$ cat src/rtl/cpu_pkg.sv
// Shared definitions for the accumulator CPU: opcodes, bus/ALU selects,
// sequencer state encoding and the control strobe bundle.
package cpu_pkg;

  localparam int OPCODE_W = 3;

  localparam logic [OPCODE_W-1:0] OP_NOP = 3'b000;
  localparam logic [OPCODE_W-1:0] OP_LDA = 3'b001;
  localparam logic [OPCODE_W-1:0] OP_STA = 3'b010;
  localparam logic [OPCODE_W-1:0] OP_ADD = 3'b011;
  localparam logic [OPCODE_W-1:0] OP_SUB = 3'b100;
  localparam logic [OPCODE_W-1:0] OP_JMP = 3'b101;
  localparam logic [OPCODE_W-1:0] OP_JZ  = 3'b110;
  localparam logic [OPCODE_W-1:0] OP_HLT = 3'b111;

  localparam logic [1:0] BUS_PC  = 2'd0;
  localparam logic [1:0] BUS_IR  = 2'd1;
  localparam logic [1:0] BUS_MEM = 2'd2;
  localparam logic [1:0] BUS_AC  = 2'd3;

  localparam logic [1:0] ALU_PASS = 2'd0;
  localparam logic [1:0] ALU_ADD  = 2'd1;
  localparam logic [1:0] ALU_SUB  = 2'd2;

  typedef enum logic [2:0] {
    FETCH_A = 3'd0,
    FETCH_M = 3'd1,
    DECODE  = 3'd2,
    EXEC_A  = 3'd3,
    EXEC_M  = 3'd4,
    HALT    = 3'd5
  } state_t;

  typedef struct packed {
    logic       mem_rd;
    logic       mem_wr;
    logic [1:0] bus_sel;
    logic       pc_inc;
    logic       pc_we;
    logic       ir_we;
    logic       mar_we;
    logic       ac_we;
    logic [1:0] alu_op;
    logic       halted;
  } ctrl_t;

  // Opcodes that go through the MAR-address / memory-access execute phase.
  function automatic logic is_mem_op(input logic [OPCODE_W-1:0] op);
    return (op == OP_LDA) || (op == OP_STA) || (op == OP_ADD) || (op == OP_SUB);
  endfunction

  function automatic logic [1:0] alu_for(input logic [OPCODE_W-1:0] op);
    case (op)
      OP_ADD:  return ALU_ADD;
      OP_SUB:  return ALU_SUB;
      default: return ALU_PASS;
    endcase
  endfunction

endpackage

$ cat src/rtl/cpu_ctrl_decode.sv
// Combinational control decode: (state, opcode, ac_zero, mem_ack) -> strobes + next state.
// Mealy on mem_ack in FETCH_M/EXEC_M; opcode only matters in DECODE/EXEC_M.
module cpu_ctrl_decode
  import cpu_pkg::*;
(
  input  state_t                i_state,
  input  logic [OPCODE_W-1:0]   i_opcode,
  input  logic                  i_ac_zero,
  input  logic                  i_mem_ack,
  output ctrl_t                 o_ctrl,
  output state_t                o_next
);

  always_comb begin
    o_ctrl = '0;
    o_next = FETCH_A;
    case (i_state)
      FETCH_A: begin
        o_ctrl.bus_sel = BUS_PC;
        o_ctrl.mar_we  = 1'b1;
        o_next         = FETCH_M;
      end

      FETCH_M: begin
        o_ctrl.mem_rd  = 1'b1;
        o_ctrl.bus_sel = BUS_MEM;
        if (i_mem_ack) begin
          o_ctrl.ir_we  = 1'b1;
          o_ctrl.pc_inc = 1'b1;
          o_next        = DECODE;
        end else begin
          o_next = FETCH_M;
        end
      end

      DECODE: begin
        if (is_mem_op(i_opcode)) begin
          o_ctrl.bus_sel = BUS_IR;
          o_ctrl.mar_we  = 1'b1;
          o_next         = EXEC_A;
        end else begin
          case (i_opcode)
            OP_JMP: begin
              o_ctrl.bus_sel = BUS_IR;
              o_ctrl.pc_we   = 1'b1;
            end
            OP_JZ: begin
              o_ctrl.bus_sel = BUS_IR;
              o_ctrl.pc_we   = i_ac_zero;
            end
            OP_HLT:  o_next = HALT;
            default: o_next = FETCH_A;
          endcase
        end
      end

      EXEC_A: o_next = EXEC_M;

      EXEC_M: begin
        if (i_opcode == OP_STA) begin
          o_ctrl.mem_wr  = 1'b1;
          o_ctrl.bus_sel = BUS_AC;
        end else if (is_mem_op(i_opcode)) begin
          o_ctrl.mem_rd  = 1'b1;
          o_ctrl.bus_sel = BUS_MEM;
          o_ctrl.alu_op  = alu_for(i_opcode);
          o_ctrl.ac_we   = i_mem_ack;
        end
        // A non-memory opcode here has no pending request, so leave rather than wait for an ack.
        o_next = (i_mem_ack || !is_mem_op(i_opcode)) ? FETCH_A : EXEC_M;
      end

      HALT: begin
        o_ctrl.halted = 1'b1;
        o_next        = HALT;
      end

      default: o_next = FETCH_A;
    endcase
  end

endmodule

$ cat src/rtl/cpu_ctrl_seq.sv
// Fetch/decode/execute sequencer: state register plus the combinational decode.
// Outputs are forced low while clr_n is asserted.
module cpu_ctrl_seq
  import cpu_pkg::*;
#(
  parameter int W   = 8,
  parameter int OPW = 3,
  parameter int AW  = W - OPW
) (
  input  logic         clk,
  input  logic         clr_n,
  input  logic [W-1:0] ir,
  input  logic         ac_zero,
  input  logic         mem_ack,
  output logic         mem_rd,
  output logic         mem_wr,
  output logic [1:0]   bus_sel,
  output logic         pc_inc,
  output logic         pc_we,
  output logic         ir_we,
  output logic         mar_we,
  output logic         ac_we,
  output logic [1:0]   alu_op,
  output logic         halted
);

  state_t              r_state;
  state_t              w_next;
  ctrl_t               w_ctrl;
  ctrl_t               w_out;
  logic [OPW-1:0]      w_opcode;
  logic                w_unused_operand;

  assign w_opcode = ir[W-1:W-OPW];
  // The operand reaches the bus through the IR register itself, not through this block.
  assign w_unused_operand = ^ir[AW-1:0];

  cpu_ctrl_decode u_decode (
    .i_state   (r_state),
    .i_opcode  (w_opcode),
    .i_ac_zero (ac_zero),
    .i_mem_ack (mem_ack),
    .o_ctrl    (w_ctrl),
    .o_next    (w_next)
  );

  always_ff @(posedge clk or negedge clr_n) begin
    if (!clr_n) r_state <= FETCH_A;
    else        r_state <= w_next;
  end

  assign w_out   = clr_n ? w_ctrl : '0;
  assign mem_rd  = w_out.mem_rd;
  assign mem_wr  = w_out.mem_wr;
  assign bus_sel = w_out.bus_sel;
  assign pc_inc  = w_out.pc_inc;
  assign pc_we   = w_out.pc_we;
  assign ir_we   = w_out.ir_we;
  assign mar_we  = w_out.mar_we;
  assign ac_we   = w_out.ac_we;
  assign alu_op  = w_out.alu_op;
  assign halted  = w_out.halted;

  a_pc_excl:  assert property (@(posedge clk) disable iff (!clr_n) !(pc_inc && pc_we));
  a_mem_excl: assert property (@(posedge clk) disable iff (!clr_n) !(mem_rd && mem_wr));
  a_we_excl:  assert property (@(posedge clk) disable iff (!clr_n)
                               $onehot0({mar_we, ir_we, ac_we, pc_we}));

endmodule

$ cat config.mk
export PLATFORM = asap7
export DESIGN_NAME = cpu_ctrl_seq
export DESIGN_NICKNAME = d
export VERILOG_FILES = /design/src/rtl/cpu_pkg.sv /design/src/rtl/cpu_ctrl_decode.sv /design/src/rtl/cpu_ctrl_seq.sv
export SDC_FILE = /design/constraint.sdc
export NUM_CORES = 1
export LEC_CHECK = 0
export ABC_AREA = 1
export CAP_MARGIN = 20
export CORE_AREA = 1.5 1.5 5.6 5.8
export CORNER = WC
export DETAILED_ROUTE_END_ITERATION = 6
export DIE_AREA = 0 0 7.1 7.3
export DONT_BUFFER_PORTS = 1
export RECOVER_POWER = 50
export SYNTH_ARGS = -nofsm -noshare
export SYNTH_HDL_FRONTEND = slang
export SYNTH_SLANG_ARGS = --single-unit
$ cat constraint.sdc
# times in ps, capacitances in fF
create_clock -name clk -period 392 [get_ports clk]
set_clock_uncertainty 10 [all_clocks]
set_input_delay 0 -clock clk [delete_from_list [all_inputs] [get_ports clk]]
set_output_delay 0 -clock clk [all_outputs]
set_load 2 [all_outputs]
$ cat asap7_excerpts/config.mk
# Excerpt of asap7/config.mk
# The design's config.mk overrides what is set with ?=.
export DONT_USE_CELLS          = *x1p*_ASAP7* *xp*_ASAP7*
export DONT_USE_CELLS          += SDF* ICG*
export MIN_ROUTING_LAYER       ?= M2
export MIN_CLK_ROUTING_LAYER   ?= M4
export MAX_ROUTING_LAYER       ?= M7
$ cat asap7_excerpts/tech.lef
# Excerpt of asap7/lef/asap7_tech_1x_201209.lef
LAYER M1
  TYPE ROUTING ;
  DIRECTION VERTICAL ;
  PITCH 0.036 ;
  WIDTH 0.018 ;
END M1
LAYER M2
  TYPE ROUTING ;
  DIRECTION HORIZONTAL ;
  WIDTH 0.018 ;
  PITCH 0.045 0.036 ;
END M2
LAYER M3
  TYPE ROUTING ;
  DIRECTION VERTICAL ;
  PITCH 0.036 ;
  WIDTH 0.018 ;
END M3
LAYER M4
  TYPE ROUTING ;
  DIRECTION HORIZONTAL ;
  PITCH 0.048 ;
  WIDTH 0.024 ;
END M4
LAYER M5
  TYPE ROUTING ;
  DIRECTION VERTICAL ;
  PITCH 0.048 ;
  WIDTH 0.024 ;
END M5
LAYER M6
  TYPE ROUTING ;
  DIRECTION HORIZONTAL ;
  PITCH 0.064 ;
  WIDTH 0.032 ;
END M6
LAYER M7
  TYPE ROUTING ;
  DIRECTION VERTICAL ;
  PITCH 0.064 ;
  WIDTH 0.032 ;
  TYPE ROUTING ;
  DIRECTION VERTICAL ;
END M7
# Excerpt of asap7/lef/asap7sc7p5t_28_R_1x_220121a.lef
SITE asap7sc7p5t
  CLASS CORE ;
  SIZE 0.054 BY 0.270 ;
END asap7sc7p5t
$ cat asap7_excerpts/setRC.tcl
# Excerpt of asap7/setRC.tcl
# Resistance in kohm and capacitance in fF, per um of wire. Final timing uses extracted values instead.
set_layer_rc -layer M2 -resistance 4.62311E-02 -capacitance 1.84542E-01
set_layer_rc -layer M3 -resistance 3.63251E-02 -capacitance 1.53955E-01
set_layer_rc -layer M4 -resistance 2.03083E-02 -capacitance 1.89434E-01
set_layer_rc -layer M5 -resistance 1.93005E-02 -capacitance 1.71593E-01
set_layer_rc -layer M6 -resistance 1.18619E-02 -capacitance 1.76146E-01
set_layer_rc -layer M7 -resistance 1.25311E-02 -capacitance 1.47030E-01
set_wire_rc -signal -resistance 3.23151E-02 -capacitance 1.73323E-01
set_wire_rc -clock -resistance 5.13971E-02 -capacitance 1.44549E-01
$ cat asap7_excerpts/cells.lib
/* Parts of the Liberty data used for synthesis and timing (excerpt, values as in the source).
   Cells: for some kinds of gate, the type with the most instances after synthesis of the first run.
   It also covers part of the worst setup path after layout of the first run. Delay tables are given
   for some arcs of that path. All files have the units and conditions of the first. Everything else
   is left out. */
/* asap7/lib/NLDM/asap7sc7p5t_AO_RVT_SS_nldm_211120.lib.gz */
library (asap7sc7p5t_AO_RVT_SS_nldm_211120) {
  delay_model : table_lookup;
  capacitive_load_unit (1,ff);
  leakage_power_unit : "1pW";
  time_unit : "1ps";
  voltage_unit : "1V";
  input_threshold_pct_fall : 50;
  input_threshold_pct_rise : 50;
  nom_temperature : 100;
  nom_voltage : 0.63;
  output_threshold_pct_fall : 50;
  output_threshold_pct_rise : 50;
  slew_lower_threshold_pct_fall : 10;
  slew_lower_threshold_pct_rise : 10;
  slew_upper_threshold_pct_fall : 90;
  slew_upper_threshold_pct_rise : 90;
  operating_conditions (PVT_0P63V_100C) {
    process : 1;
    temperature : 100;
    voltage : 0.63;
  }
  cell (AOI21x1_ASAP7_75t_R) {
    area : 0.11664;
    leakage_power () {
      value : 1808.77;
    }
    pin (Y) {
      direction : output;
      function : "(!A1 * !B) + (!A2 * !B)";
      max_capacitance : 23.04;
    }
    pin (A1) {
      direction : input;
      capacitance : 1.02945;
    }
    pin (A2) {
      direction : input;
      capacitance : 0.885352;
    }
    pin (B) {
      direction : input;
      capacitance : 1.06635;
    }
  }
}
/* asap7/lib/NLDM/asap7sc7p5t_INVBUF_RVT_SS_nldm_220122.lib.gz */
library (asap7sc7p5t_INVBUF_RVT_SS_nldm_211120) {
  lu_table_template (delay_template_7x7_x1) {
    variable_1 : input_net_transition;
    variable_2 : total_output_net_capacitance;
  }
  cell (INVx1_ASAP7_75t_R) {
    area : 0.04374;
    leakage_power () {
      value : 707.158;
    }
    pin (Y) {
      direction : output;
      function : "!A";
      max_capacitance : 46.08;
    }
    pin (A) {
      direction : input;
      capacitance : 0.578766;
    }
  }
  cell (INVx3_ASAP7_75t_R) {
    area : 0.0729;
    pin (Y) {
      direction : output;
      function : "!A";
      max_capacitance : 92.16;
      timing () {
        related_pin : "A";
        timing_sense : negative_unate;
        timing_type : combinational;
        cell_rise (delay_template_7x7_x1) {
          index_1 ("5, 10, 20, 40, 80, 160, 320");
          index_2 ("1.44, 2.88, 5.76, 11.52, 23.04, 46.08, 92.16");
          values ( \
            "7.89883, 11.0951, 17.2875, 29.6614, 54.2702, 103.538, 201.881", \
            "9.6285, 12.7958, 19.0848, 31.4124, 56.0521, 105.197, 203.59", \
            "12.6526, 16.4988, 22.6516, 35.0887, 59.7013, 108.839, 207.188", \
            "16.6741, 22.0196, 30.0672, 42.6919, 67.225, 116.441, 214.339", \
            "21.7425, 29.1648, 40.5314, 56.9898, 82.3563, 130.745, 229.26", \
            "28.1855, 38.4913, 54.226, 77.2966, 110.864, 160.448, 259.1", \
            "36.462, 50.1739, 71.7124, 103.946, 150.707, 218.588, 320.473" \
          );
        }
      }
    }
    pin (A) {
      direction : input;
      capacitance : 1.64217;
    }
  }
}
/* asap7/lib/NLDM/asap7sc7p5t_SEQ_RVT_SS_nldm_220123.lib */
library (asap7sc7p5t_SEQ_RVT_SS_nldm_220123) {
  lu_table_template (delay_template_7x7) {
    variable_1 : input_net_transition;
    variable_2 : total_output_net_capacitance;
  }
  cell (DFFASRHQNx1_ASAP7_75t_R) {
    area : 0.37908;
    pin (QN) {
      direction : output;
      function : "IQN";
      max_capacitance : 46.08;
      timing () {
        related_pin : "CLK";
        timing_sense : non_unate;
        timing_type : rising_edge;
        cell_fall (delay_template_7x7) {
          index_1 ("5, 10, 20, 40, 80, 160, 320");
          index_2 ("0.72, 1.44, 2.88, 5.76, 11.52, 23.04, 46.08");
          values ( \
            "80.3453, 89.6984, 103.894, 124.444, 157.11, 215.258, 327.35", \
            "82.1774, 91.5516, 105.75, 126.286, 158.988, 217.08, 329.112", \
            "85.879, 95.2297, 109.433, 129.978, 162.66, 220.817, 332.963", \
            "92.7843, 102.134, 116.347, 136.878, 169.595, 227.733, 339.94", \
            "103.8, 113.186, 127.4, 147.952, 180.674, 238.76, 350.848", \
            "119.48, 128.851, 143.06, 163.615, 196.357, 254.443, 366.515", \
            "141.763, 151.05, 165.217, 185.76, 218.484, 276.574, 388.898" \
          );
        }
      }
    }
    pin (CLK) {
      direction : input;
      capacitance : 0.433982;
    }
    pin (D) {
      direction : input;
      capacitance : 0.527811;
    }
    pin (RESETN) {
      direction : input;
      capacitance : 0.704025;
    }
    pin (SETN) {
      direction : input;
      capacitance : 1.02641;
    }
    ff (IQN,IQNN) {
      clear : "!SETN";
      clocked_on : "CLK";
      next_state : "!D";
      preset : "!RESETN";
    }
  }
}
/* asap7/lib/NLDM/asap7sc7p5t_SIMPLE_RVT_SS_nldm_211120.lib.gz */
library (asap7sc7p5t_SIMPLE_RVT_SS_nldm_211120) {
  lu_table_template (delay_template_7x7_x1) {
    variable_1 : input_net_transition;
    variable_2 : total_output_net_capacitance;
  }
  cell (AND3x1_ASAP7_75t_R) {
    area : 0.08748;
    leakage_power () {
      value : 1507.8;
    }
    pin (Y) {
      direction : output;
      function : "(A * B * C)";
      max_capacitance : 46.08;
    }
    pin (A) {
      direction : input;
      capacitance : 0.548668;
    }
    pin (B) {
      direction : input;
      capacitance : 0.511133;
    }
    pin (C) {
      direction : input;
      capacitance : 0.510343;
    }
  }
  cell (NAND2x1_ASAP7_75t_R) {
    area : 0.08748;
    leakage_power () {
      value : 1019.9;
    }
    pin (Y) {
      direction : output;
      function : "(!A) + (!B)";
      max_capacitance : 46.08;
      timing () {
        related_pin : "B";
        timing_sense : negative_unate;
        timing_type : combinational;
        cell_rise (delay_template_7x7_x1) {
          index_1 ("5, 10, 20, 40, 80, 160, 320");
          index_2 ("0.72, 1.44, 2.88, 5.76, 11.52, 23.04, 46.08");
          values ( \
            "12.3744, 17.2705, 26.6898, 45.2205, 82.0822, 155.694, 302.851", \
            "13.9611, 18.9133, 28.3629, 46.9443, 83.8282, 157.491, 304.64", \
            "17.548, 22.3197, 31.8669, 50.5575, 87.4359, 161.049, 308.168", \
            "23.1055, 29.3877, 39.2225, 57.8283, 94.6082, 168.332, 315.63", \
            "30.7731, 39.3122, 52.6255, 72.7843, 109.539, 182.741, 330.503", \
            "41.2719, 53.0757, 71.5333, 99.1841, 140.36, 213.306, 360.3", \
            "56.4957, 71.9807, 96.7436, 134.789, 192.036, 275.345, 422.132" \
          );
        }
      }
    }
    pin (A) {
      direction : input;
      capacitance : 0.924899;
    }
    pin (B) {
      direction : input;
      capacitance : 0.924444;
    }
  }
  cell (NOR2x1_ASAP7_75t_R) {
    area : 0.08748;
    leakage_power () {
      value : 1352.53;
    }
    pin (Y) {
      direction : output;
      function : "(!A * !B)";
      max_capacitance : 46.08;
    }
    pin (A) {
      direction : input;
      capacitance : 0.940205;
    }
    pin (B) {
      direction : input;
      capacitance : 0.955654;
    }
  }
}
# Word-level counts from Yosys, hierarchy flattened

Index checks and enable logic that the tools add are counted.

Register bits after elaboration: 3
Bits of input ports: 12
Output and inout port bits: 12
Word-level logic and storage cells: 47

Eq/ne operators: 12
Muxes and demuxes: 27
Reductions and logical operators: 7

Operators with widths:

| kind                                                            | number |
|---|---|
| 3-bit == test, second input constant                            | 6 |
| 3-bit two-way mux                                               | 6 |
| 3-bit case mux with 6 select lines                              | 1 |
| 3-bit by 2-bit == test with 1-bit output, second input constant | 4 |
| 12-bit two-way mux                                              | 1 |
| 1-bit two-way mux                                               | 10 |
| 2-bit two-way mux                                               | 4 |
| 3-bit by 1-bit == test with 1-bit output, second input constant | 2 |
| 1-bit case mux with 2 select lines                              | 3 |
| 2-bit case mux with 3 select lines                              | 1 |
| 1-bit logical OR                                                | 4 |
| 2-bit case mux with 2 select lines                              | 1 |
| 3-bit logical NOT                                               | 1 |
| 2-bit OR reduction                                              | 1 |
| 1-bit logical NOT                                               | 1 |

# Logic depth before layout (Yosys ltp)

Gate-level depths: netlist of the first run.

Depth after elaboration: 8
Mapped depth: 6
Gate-level depth less buffers: 5

# By module

A second synthesis of the first run with hierarchy kept.

Cells, all modules: 79
Area, all modules: 9.098 um2

By module, submodules not included:

| module          | times used | cells each | area an instance (um2) | sequential area each (um2) |
|---|---|---|---|---|
| cpu_ctrl_decode | 1          | 59         | 5.890                  | 0.000 |
| cpu_ctrl_seq    | 1          | 20         | 3.208                  | 1.137 |

# Worst setup path after synthesis of the first run

No wires, ideal clock.

Path kind: reg2out
Start: register r_state[0]
End: output pc_inc
Data arrival time: 307.8 ps
Data required time: 382.0 ps
Slack: 74.2 ps
Stages on the path, launching flop included: 7
Buffers on the path: 1
Cells stage by stage: DFFASRHQNx1 > INVx2 > NAND2x1 > NOR2x1 > INVx1 > NOR2x1 > BUFx2

Word-level cells in the longest chain between the ends: 3

RTL lines:

| element                                  | RTL line              | source |
|---|---|---|
| from (decl)                              | cpu_ctrl_seq.sv:27    | `state_t r_state;` |
| from (signal assigned)                   | cpu_ctrl_seq.sv:49    | `else r_state <= w_next;` |
| 3-bit by 1-bit == test with 1-bit output | cpu_ctrl_decode.sv:17 | `case (i_state)` |
| 1-bit two-way mux                        | cpu_ctrl_decode.sv:17 |  |
| 12-bit two-way mux                       | cpu_ctrl_seq.sv:52    | `assign w_out = clr_n ? w_ctrl : '0;` |
| to (decl)                                | cpu_ctrl_seq.sv:18    | `output logic pc_inc,` |

Every way passes these cells.

# Final worst setup path of the first run

Start: register r_state[2]
End: register r_state[2]

Word-level cells in the longest chain between the ends: 2
Elaborated cells between the ends (all ways): 7
Those cells by class: eq/ne (5); mux (1); reduce/logical (1)

RTL lines:

| element                               | RTL line              | source |
|---|---|---|
| 3-bit == test (tied with other cells) | cpu_ctrl_decode.sv:17 |  |
| 3-bit case mux with 6 select lines *  | cpu_ctrl_decode.sv:17 |  |
| net u_decode.o_next[2]                | cpu_ctrl_decode.sv:11 | `output state_t o_next` |

The timed path passes the listed nets; every way through them passes the cells marked *.

# The excerpt's cells in the synthesized netlist of the first run

Cells by type:

| cell type                     | number | area (um2) |
|---|---|---|
| NAND2x1                       | 10     | 0.875 |
| NOR2x1                        | 8      | 0.700 |
| INVx1                         | 8      | 0.350 |
| AND3x1                        | 6      | 0.525 |
| AOI21x1                       | 4      | 0.467 |
| DFFASRHQNx1                   | 3      | 1.137 |
| INVx3                         | 1      | 0.073 |
| types not in the excerpt (14) | 21     | 2.668 |
| total                         | 61     | 6.794 |

# Cell delays on the worst setup path of the routed design of the first run

Loads are pin plus wire capacitance. Wire resistance can move a delay away from a plain table lookup.

Path kind: reg2reg
Launch clock arrival: 49.3 ps

Arc by arc:

| cell type   | arc       | edge in and out | input wire delay (ps) | input transition (ps) | fanout | load (fF) | arc delay (ps) | output arrival (ps) |
|---|---|---|---|---|---|---|---|---|
| DFFASRHQNx1 | CLK -> QN | rise -> fall    | 0.0                   | 14.8                  | 4      | 5.58      | 126.5          | 175.9 |
| INVx3       | A -> Y    | fall -> rise    | 0.4                   | 87.3                  | 3      | 3.21      | 31.3           | 207.6 |
| NAND3x1     | A -> Y    | rise -> fall    | 0.2                   | 38.5                  | 2      | 2.18      | 26.1           | 233.9 |
| AOI21x1     | B -> Y    | fall -> rise    | 0.2                   | 43.7                  | 3      | 3.65      | 45.7           | 279.7 |
| NAND2x1     | B -> Y    | rise -> fall    | 0.2                   | 66.4                  | 1      | 0.61      | 19.9           | 299.8 |
| BUFx2       | A -> Y    | fall -> fall    | 0.0                   | 22.2                  | 1      | 1.00      | 32.3           | 332.1 |
| NAND2x1     | B -> Y    | fall -> rise    | 0.1                   | 12.6                  | 1      | 0.63      | 14.3           | 346.5 |
| BUFx2       | A -> Y    | rise -> rise    | 0.0                   | 21.5                  | 1      | 0.69      | 27.7           | 374.2 |

Data arrival time: 374.3 ps
Data required time: 402.4 ps
Slack: 28.1 ps

==> impl_metrics.ini, run 1 <==
[floorplanning]
start_util = 0.414
ios = 24
core_um2 = 16.4
die_width_um = 7.10
die_h_um = 7.30
rows = 15
die_area_um2 = 51.8

[worst_setup_path]
cp_num_cells = 7
start_kind = register
r2r_start = r_state[2]
cp.required_ps = 402
max_stage_delay_ps = 127
endpoint = r_state[2]
path_delay_family = flip-flops
cp_cell_sequence = INVx3 -> NAND3x1 -> AOI21x1 -> NAND2x1 -> BUFx2 -> NAND2x1 -> BUFx2
slowest_stage = DFFASRHQNx1
path_class = register to register
critical_path.startpoint = r_state[2]
cp.arrival_ps = 374
cp-end-kind = register
r2r_end = r_state[2]
worstPathMaxFanout = 4
crit_buf_inv = 3
rr_worst_depth = 7
reg2reg_slack_ps = 28

[clock_network]
cts_buffers = 3
clkSlewWorstSetupHoldPaths_ps = 15
ctsResizeCount = 0
root_buffer = BUFx2
numClockSinks = 3
clk_latency_ps = 49
h-tree-depth = 1
cts_max_path_buffers = 2
tritoncts = done

[layout]
seq_area_um2 = 1.14
largest-register = r_state
drive_gt1_frac = 0.351
reg_top3 = r_state (3)
nets = 90
antenna_cells = 0
largest_reg_flops = 3
area_delta_synth_final_pct = 26.0
multi_input_area_um2 = 4.58
nFillCells = 116

[logic_synthesis]
synth-simple-area-share = 0.504
synth_comb_area_leader = simple AND/OR/NAND/NOR gates
synth-compound-area-share = 0.189
ys_warn_count = 1
ys_ff_latch = 3
synth_cell_types = 21
synth_xor_xnor_area_share = 0
synth_sequential_area_ratio = 0.167
synth_fa_ha_area_frac = 0
synthCells = 61
syn_area_um2 = 6.79
synth.avg_cell_area_um2 = 0.111

[power]
power_per_cell_area_mw_per_mm2 = 8470
vdd.ir_drop.worst_uv = 2410
power_switching_mw = 0.0355
clkPwrFrac = 0.157
total_power_mw = 0.0725
sw_frac_of_total = 0.490
pwr-share-comb = 0.585
p_int_mw = 0.0369
power_leakage_nw = 83.0
p_seq_frac = 0.258

[sta]
rsz0062_at_grt = no
min_period_over_period = 0.928
max_freq_mhz = 2750
fin_tns_setup_ps = 0
timing.hold.ws_ps = 14.9
setup_viol = 0
tightest_slew_ps = 118
finalHoldViolCount = 0
worst_slew_margin_rel = 0.630
drv_slew = 0
period_minus_slack_ps = 364

[drt]
wl_m2_um = 50
drc = 0
ant_nets = 0
wl_um = 134
drt_iter0_drc = 1
wl_per_cell_um = 1.25
via_count = 516
wl_m4_um = 21
avgViaCountPerCell = 4.82
wl_m3_um = 54
drtPass1Iterations = 3

[grt]
grt_max_degree = 7
grt_overflow = 0
grt_pass1_wl_um = 222
grt_pass1_vias = 517
grt_use_total = 0.0343

[placement]
port_buffers = 0
hpwl_um = 113
globalplace.congestion = 0.527

[min_path]
hold_class = input pin to register

[outcome]
status = completed

[job]
maxCapViolations = 0
-- power by group through the flow --
stage                     combinational [mW]  clock (mW)  sequential [mW]
after floorplan                       0.0406           0           0.0165
after global placement                0.0376           0           0.0200
after detailed placement              0.0379           0           0.0200
after CTS                             0.0439      0.0114           0.0199
after global routing                  0.0450      0.0118           0.0192
final                                 0.0424      0.0114           0.0187
-- final cells by class --
cell class / instances / area share
multi-input cells: 42 / 0.535
flip-flops and latches: 3 / 0.133
repair buffers: 12 / 0.102
well taps: 30 / 0.102
inverters: 13 / 0.0784
clock buffers: 4 / 0.0341
tie cells: 3 / 0.0153
-- cells in the final DEF, fill, tap and decap left out, drive strengths merged --
cell type  Yosys  routed
AOI21          4       4
DFFASRHQN      3       3
NAND3          3       3
NAND2         11      11
OA21           1       1
AO22           1       1
OAI21          4       4
INV           13      13
AND2           1       1
OA211          1       1
AND3           6       6
BUF            2      16
NOR2          10      10
TIEHI          1       3
-- cells by family (layout without fill, tap and decap cells) --
family,count (synthesis),count (layout)
AOI/OAI and AO/OA,11,11
buffers and inverters,15,29
DFF,3,3
other,1,3
and+or+nand+nor,31,31
-- metal layers --
metal  GRT usage  vias to the layer above  share of wire
M7             0                        -              0
M6             0                        0              0
M5        0.0153                        0          0.052
M4        0.0227                        8           0.16
M3        0.0574                       31           0.40
M2        0.0736                      261           0.37
M1             -                      216              -
-- metrics by stage --
step | worst slack [ps] | instance area (um^2) | utilization | instances
after global routing | 13.4 | 8.56 | 0.522 | 107
after detailed placement | 77.9 | 7.54 | 0.460 | 91
final | 28.1 | 8.56 | 0.522 | 107
after CTS | 31.1 | 8.70 | 0.531 | 107
after global placement | 76.6 | 7.54 | 0.460 | 91
after floorplan | 74.2 | 6.88 | - | 63
-- synth_stat cells --
cell | instances | area [um^2]
NAND2x1 | 10 | 0.875
INVx1 | 8 | 0.350
NOR2x1 | 8 | 0.700
AND3x1 | 6 | 0.525
AOI21x1 | 4 | 0.467
OAI21x1 | 4 | 0.467
DFFASRHQNx1 | 3 | 1.14
INVx2 | 3 | 0.175
NAND3x2 | 2 | 0.583
NOR2x2 | 2 | 0.292
AND2x4 | 1 | 0.146
AO22x1 | 1 | 0.131
BUFx2 | 1 | 0.0729
BUFx6f | 1 | 0.146
INVx3 | 1 | 0.0729
INVx4 | 1 | 0.0875
NAND2x2 | 1 | 0.146
NAND3x1 | 1 | 0.160
OA211x2 | 1 | 0.117
OA21x2 | 1 | 0.102
TIEHIx1 | 1 | 0.0437
-- what timing repair did --
action | CTS | global route
setup endpoints to repair | 0 | 0
setup buffers | 0 | 0
hold buffers | 12 | 0
endpoints found under the hold margin | 6 | 0
-- worst min path at each step --
stage	start	to	slack [ps]	cells after the start
2_1_floorplan	clr_n	r_state[0]	-38	0
3_3_place_gp	clr_n	r_state[0]	-38	0
3_5_place_dp	clr_n	r_state[0]	-38	0
4_1_cts	ir[5]	r_state[1]	15	4
5_1_grt	ir[5]	r_state[1]	16	4
6_report	ir[5]	r_state[1]	15	4
-- worst register-to-register path, stage by stage, from the launching register on --
cell and delay [ps]:
DFFASRHQNx1 127, INVx3 32, NAND3x1 26, AOI21x1 46
NAND2x1 20, BUFx2 32, NAND2x1 14, BUFx2 28
Note: power is estimated with default switching activity, not from simulation.
==> run 2: changes to the inputs <==
--- a/config.mk
+++ b/config.mk
@@ -7,11 +7,14 @@
 export LEC_CHECK = 0
 export ABC_AREA = 1
 export CAP_MARGIN = 20
-export CORE_AREA = 1.5 1.5 5.6 5.8
+export CELL_PAD_IN_SITES_DETAIL_PLACEMENT = 0
+export CELL_PAD_IN_SITES_GLOBAL_PLACEMENT = 1
+export CORE_MARGIN = 1.5
+export CORE_UTILIZATION = 39
 export CORNER = WC
 export DETAILED_ROUTE_END_ITERATION = 6
-export DIE_AREA = 0 0 7.1 7.3
 export DONT_BUFFER_PORTS = 1
+export PLACE_DENSITY_LB_ADDON = 0.1
 export RECOVER_POWER = 50
 export SYNTH_ARGS = -nofsm -noshare
 export SYNTH_HDL_FRONTEND = slang
==> constraint.sdc (replaced) <==
# times in ps, capacitances in fF
create_clock -name clk -period 294 [get_ports clk]
set_clock_uncertainty 10 [all_clocks]
set_input_delay 0 -clock clk [delete_from_list [all_inputs] [get_ports clk]]
set_output_delay 0 -clock clk [all_outputs]
set_load 2 [all_outputs]
==> run 2 against run 1 <==
Net effect: the run now ends with negative hold slack, negative setup slack unresolved; combinational power grew 130%; routed wire length grew 16%; register-to-register slack lost 51 ps; worst hold slack lost 15 ps; die area shrank 0.73%; first-iteration DRC count grew to 12 times the previous value; sequential share of layout area shrank 2.6 points; sequential power shrank 4%; via count grew 15%; total power grew 83%.
==> impl_metrics.ini, run 2 (synthesis gave the netlist of run 1 again) <==
[power]
p_int_mw = 0.0711
sw_frac_of_total = 0.462
pwr-share-comb = 0.744
p_seq_frac = 0.135
clkPwrFrac = 0.120
vdd.ir_drop.worst_uv = 4820
power_switching_mw = 0.0612
power_per_cell_area_mw_per_mm2 = 12400
total_power_mw = 0.132
power_leakage_nw = 128

[sta]
rsz0062_at_grt = yes
fin_tns_setup_ps = -252
min_period_over_period = 1.10
period_minus_slack_ps = 322
worst_slew_margin_rel = 0.734
finalHoldViolCount = 1
max_freq_mhz = 3100
setup_slack_ps = -28.1
drv_slew = 0
timing.hold.ws_ps = -0.512
setup_viol = 14
tightest_slew_ps = 85.1

[layout]
final_area_um2 = 10.6
final_common_cell = BUFx2
largest-register = r_state
reg_top3 = r_state (3)
antenna_cells = 0
drive_gt1_frac = 0.571
nFillCells = 98
largest_reg_flops = 3
final_cell_mix = 19 x BUFx2, 9 x NAND2x1, 7 x INVx1, 7 x BUFx3
nets = 104
area_delta_synth_final_pct = 56.7

[clock_network]
cts_buffers = 3
clk_latency_ps = 52
clkSlewWorstSetupHoldPaths_ps = 17
h-tree-depth = 1
tritoncts = done
cts_max_path_buffers = 2
root_buffer = BUFx2
numClockSinks = 3

[grt]
grt_max_degree = 7
grt_overflow = 0
grt_pass1_vias = 594
grt_use_total = 0.0392
grt_pass1_wl_um = 247

[worst_setup_path]
rr_worst_depth = 7
cp.arrival_ps = 312
reg2reg_slack_ps = -23
start_kind = register
cp-end-kind = primary output
cp.required_ps = 284
path_class = register to primary output
worstPathMaxFanout = 5
r2r_end = r_state[2]
r2r_start = r_state[2]

[outcome]
status = finished with violations
violations = negative hold slack, negative setup slack

[min_path]
worstHoldEndpoint = r_state[1]
hold_class = input pin to register
hp-start = mem_ack
min_path_cells = 3

[drt]
drtPass1Iterations = 2
wl_um = 155
wl_per_cell_um = 1.28
avgViaCountPerCell = 4.92
drc = 0
drt_iter0_drc = 12
via_count = 595
ant_nets = 0

[placement]
dp_slack_ps = -1.20
place_area_um2 = 8.06
port_buffers = 0
hpwl_um = 117
globalplace.congestion = 0.520

[floorplanning]
die_h_um = 7.17
ios = 24
start_util = 0.403
rows = 15
die_width_um = 7.17
die_area_um2 = 51.5
core_um2 = 16.8

[job]
maxCapViolations = 0
==> run 2: cell types whose count changed in the layout (fill, tap and decap cells not counted), sizes merged <==
| cell | change |
|---|---|
| BUF | +14 |
==> run 2: per-layer routing <==
layer,track usage,wire [um]
M7,0,0
M6,0,0
M5,0.0185,9
M4,0.0306,21
M3,0.0701,66
M2,0.0748,57
==> run 2: how the worst max path moves through the flow <==
| stage | startpoint | to | slack (ps) | depth (start not counted) |
|---|---|---|---|---|
| after CTS | r_state[0] | ac_we | -29 | 6 |
| after global routing | r_state[1] | ac_we | -43 | 6 |
| final | r_state[1] | ac_we | -28 | 6 |
| after detailed placement | r_state[0] | r_state[0] | -1 | 5 |
| after floorplan | r_state[0] | pc_inc | -13 | 6 |
| after global placement | r_state[0] | r_state[0] | 1 | 5 |
==> run 2: cell type report <==
class | instances | area (um^2) | area share
multi-input combinational | 42 | 5.22 | 0.490
timing repair buffer | 26 | 2.26 | 0.212
sequential | 3 | 1.14 | 0.107
tap | 30 | 0.875 | 0.0822
inverter | 13 | 0.729 | 0.0685
clock buffer | 4 | 0.292 | 0.0274
tie | 3 | 0.131 | 0.0123
==> run 2: timing repair <==
| item | CTS | global route |
|---|---|---|
| hold buffers | 11 | 0 |
| pin swaps | 14 | 2 |
| setup endpoints to repair | 12 | 14 |
| hold endpoints to repair | 6 | 0 |
| gates resized for setup | 12 | 5 |
| setup buffers | 8 | 3 |
==> run 2: power groups by stage <==
stage	clock (mW)	combinational [mW]	sequential, mW
floorplan	0	0.0562	0.0220
global placement	0	0.0667	0.0200
detailed placement	0	0.0665	0.0201
CTS	0.0154	0.0914	0.0179
global route	0.0167	0.104	0.0183
finish	0.0159	0.0986	0.0179
==> run 2: per-stage QoR <==
step           instances  utilization
6_report             121        0.632
3_3_place_gp          95        0.479
2_1_floorplan         63            -
3_5_place_dp          95        0.479
4_1_cts              118        0.604
5_1_grt              121        0.632
==> run 2: critical path: stages, from the launching register on <==
cell	delay [ps]
DFFASRHQNx1	93
BUFx6f	41
NAND3x2	26
AOI21x1	24
BUFx6f	32
NAND2x2	17
NOR2x1	26
==> run 3: changes to the inputs <==
--- a/config.mk
+++ b/config.mk
@@ -6,7 +6,7 @@
 export NUM_CORES = 1
 export LEC_CHECK = 0
 export ABC_AREA = 1
-export CAP_MARGIN = 20
+export CAP_MARGIN = 0
 export CELL_PAD_IN_SITES_DETAIL_PLACEMENT = 0
 export CELL_PAD_IN_SITES_GLOBAL_PLACEMENT = 1
 export CORE_MARGIN = 1.5
@@ -16,6 +16,7 @@
 export DONT_BUFFER_PORTS = 1
 export PLACE_DENSITY_LB_ADDON = 0.1
 export RECOVER_POWER = 50
+export SETUP_SLACK_MARGIN = 10.0
 export SYNTH_ARGS = -nofsm -noshare
 export SYNTH_HDL_FRONTEND = slang
 export SYNTH_SLANG_ARGS = --single-unit
==> run 3 against run 2 <==
Net effect: the run ends with negative setup slack unresolved; sequential power is essentially flat; critical path type unchanged; highest routed layer unchanged; worst hold slack gained 3.7 ps; maximum frequency is 2.0% higher; global-route usage hardly changed; flip-flop and latch count unchanged; non-clock buffer count fell by 1; setup slack improved by 6.2 ps; clock power fell by 3%; critical path depth shrank 1; combinational power increased by 1%; first-iteration DRC count down 75%.
==> impl_metrics.ini, run 3 (synthesis gave the netlist of run 1 again) <==
[outcome]
status = finished with violations
violations = negative setup slack

[sta]
finalHoldViolCount = 0
min_period_over_period = 1.07
period_minus_slack_ps = 316
max_freq_mhz = 3170
tightest_slew_ps = 70.9
setup_viol = 12
rsz0062_at_grt = yes
drv_slew = 0
worst_slew_margin_rel = 0.778
timing.hold.ws_ps = 3.23
setup_slack_ps = -21.9

[clock_network]
root_buffer = BUFx2
clk_latency_ps = 51
tritoncts = done
cts_max_path_buffers = 2
cts_buffers = 3
clkSlewWorstSetupHoldPaths_ps = 16
h-tree-depth = 1
numClockSinks = 3

[layout]
antenna_cells = 0
largest-register = r_state
nets = 103
drive_gt1_frac = 0.567
largest_reg_flops = 3
final_cell_mix = 20 x BUFx2, 9 x NAND2x1, 6 x INVx1, 6 x NOR2x1, 5 x BUFx3
multi_input_area_um2 = 5.06
final_core_util = 0.620
nFillCells = 107
final_area_um2 = 10.4
final_common_cell = BUFx2
seq_area_um2 = 1.14
reg_top3 = r_state (3)
area_delta_synth_final_pct = 53.7

[drt]
ant_nets = 0
drt_iter0_drc = 3
wl_per_cell_um = 1.23
top_layer_used = M5
wl_um = 147
wl_m3_um = 59
wl_m4_um = 21
avgViaCountPerCell = 4.93
drtPass1Iterations = 2
wl_m2_um = 55
drc = 0
via_count = 592

[power]
power_leakage_nw = 122
clkPwrFrac = 0.117
power_switching_mw = 0.0612
p_seq_frac = 0.133
p_int_mw = 0.0719
sw_frac_of_total = 0.459
pwr-share-comb = 0.750
power_per_cell_area_mw_per_mm2 = 12800
vdd.ir_drop.worst_uv = 5460
total_power_mw = 0.133

[placement]
place_area_um2 = 8.12
globalplace.congestion = 0.518
port_buffers = 0
hpwl_um = 116

[floorplanning]
die_width_um = 7.17
die_h_um = 7.17
die_area_um2 = 51.5
rows = 15
core_um2 = 16.8
start_util = 0.403
ios = 24

[grt]
grt_use_total = 0.0396
grt_max_degree = 7
grt_pass1_wl_um = 250
grt_pass1_vias = 603
grt_overflow = 0

[job]
maxCapViolations = 0

[worst_setup_path]
cp.required_ps = 284
start_kind = register
cp.arrival_ps = 306
worstPathMaxFanout = 4
path_class = register to primary output
cp-end-kind = primary output

[min_path]
hold_class = input pin to register
[run 3: cell count changes in the layout (fill, tap and decap cells not counted)]
cell / before / now
AND3x2: 2 / 3
AND3x4: 1 / 0
BUFx2: 19 / 20
BUFx3: 7 / 5
BUFx4f: 1 / 0
BUFx6f: 3 / 4
INVx1: 7 / 6
INVx2: 3 / 4
INVx3: 2 / 1
INVx4: 0 / 1
NOR2x1: 5 / 6
NOR2x2: 5 / 4
[run 3: timing repair]
action	in CTS	in global routing
setup endpoints to repair	13	15
gates resized for setup	12	3
pin swaps	11	3
hold buffers	11	0
endpoints found under the hold margin	6	0
setup buffers	10	0
[run 3: worst max-delay path, cell delays in order (launching register included)]
cell	delay, ps
DFFASRHQNx1	89
BUFx6f	40
NAND3x2	29
NOR2x1	28
NAND2x1	38
OAI21x1	31
[run 3: stage by stage]
stage                     setup WS, ps  TNS (ps)  cells
after floorplan                  -13.1     -16.6     63
after global placement            2.14         0     95
after detailed placement          2.88         0     95
after CTS                        -24.3      -169    120
after global routing             -36.0      -313    120
final                            -21.9      -153    120
[run 3: power groups by stage]
stage / Clock, mW / Sequential (mW) / Combinational, mW
floorplan: 0 / 0.0220 / 0.0562
global placement: 0 / 0.0180 / 0.0706
detailed placement: 0 / 0.0180 / 0.0706
CTS: 0.0154 / 0.0178 / 0.0977
global route: 0.0162 / 0.0180 / 0.105
finish: 0.0155 / 0.0178 / 0.0999
[run 3: final cells by class]
| type | instances | share of cell area |
|---|---|---|
| inverter | 13 | 0.0726 |
| sequential | 3 | 0.109 |
| clock buffer | 4 | 0.0279 |
| tap | 30 | 0.0838 |
| multi-input combinational | 42 | 0.485 |
| tie | 3 | 0.0126 |
| timing repair buffer | 25 | 0.209 |
[run 3: layer usage]
layer	vias up	global-route usage
M1	240	-
M2	307	0.0777
M3	35	0.0670
M4	10	0.0322
M5	0	0.0202
M6	0	0
M7	-	0
[run 3: worst paths after layout]
kind | startpoint | end | slack [ps] | depth (start not counted)
max | r_state[0] | bus_sel[0] | -22 | 5
min | mem_ack | r_state[1] | 3 | 3
max reg2reg | r_state[2] | r_state[0] | -9 | 5
min reg2reg | r_state[1] | r_state[1] | 159 | 5
max in group asynchronous | clr_n | r_state[2] | 234 | 5
min in group asynchronous | clr_n | r_state[1] | 20 | 5
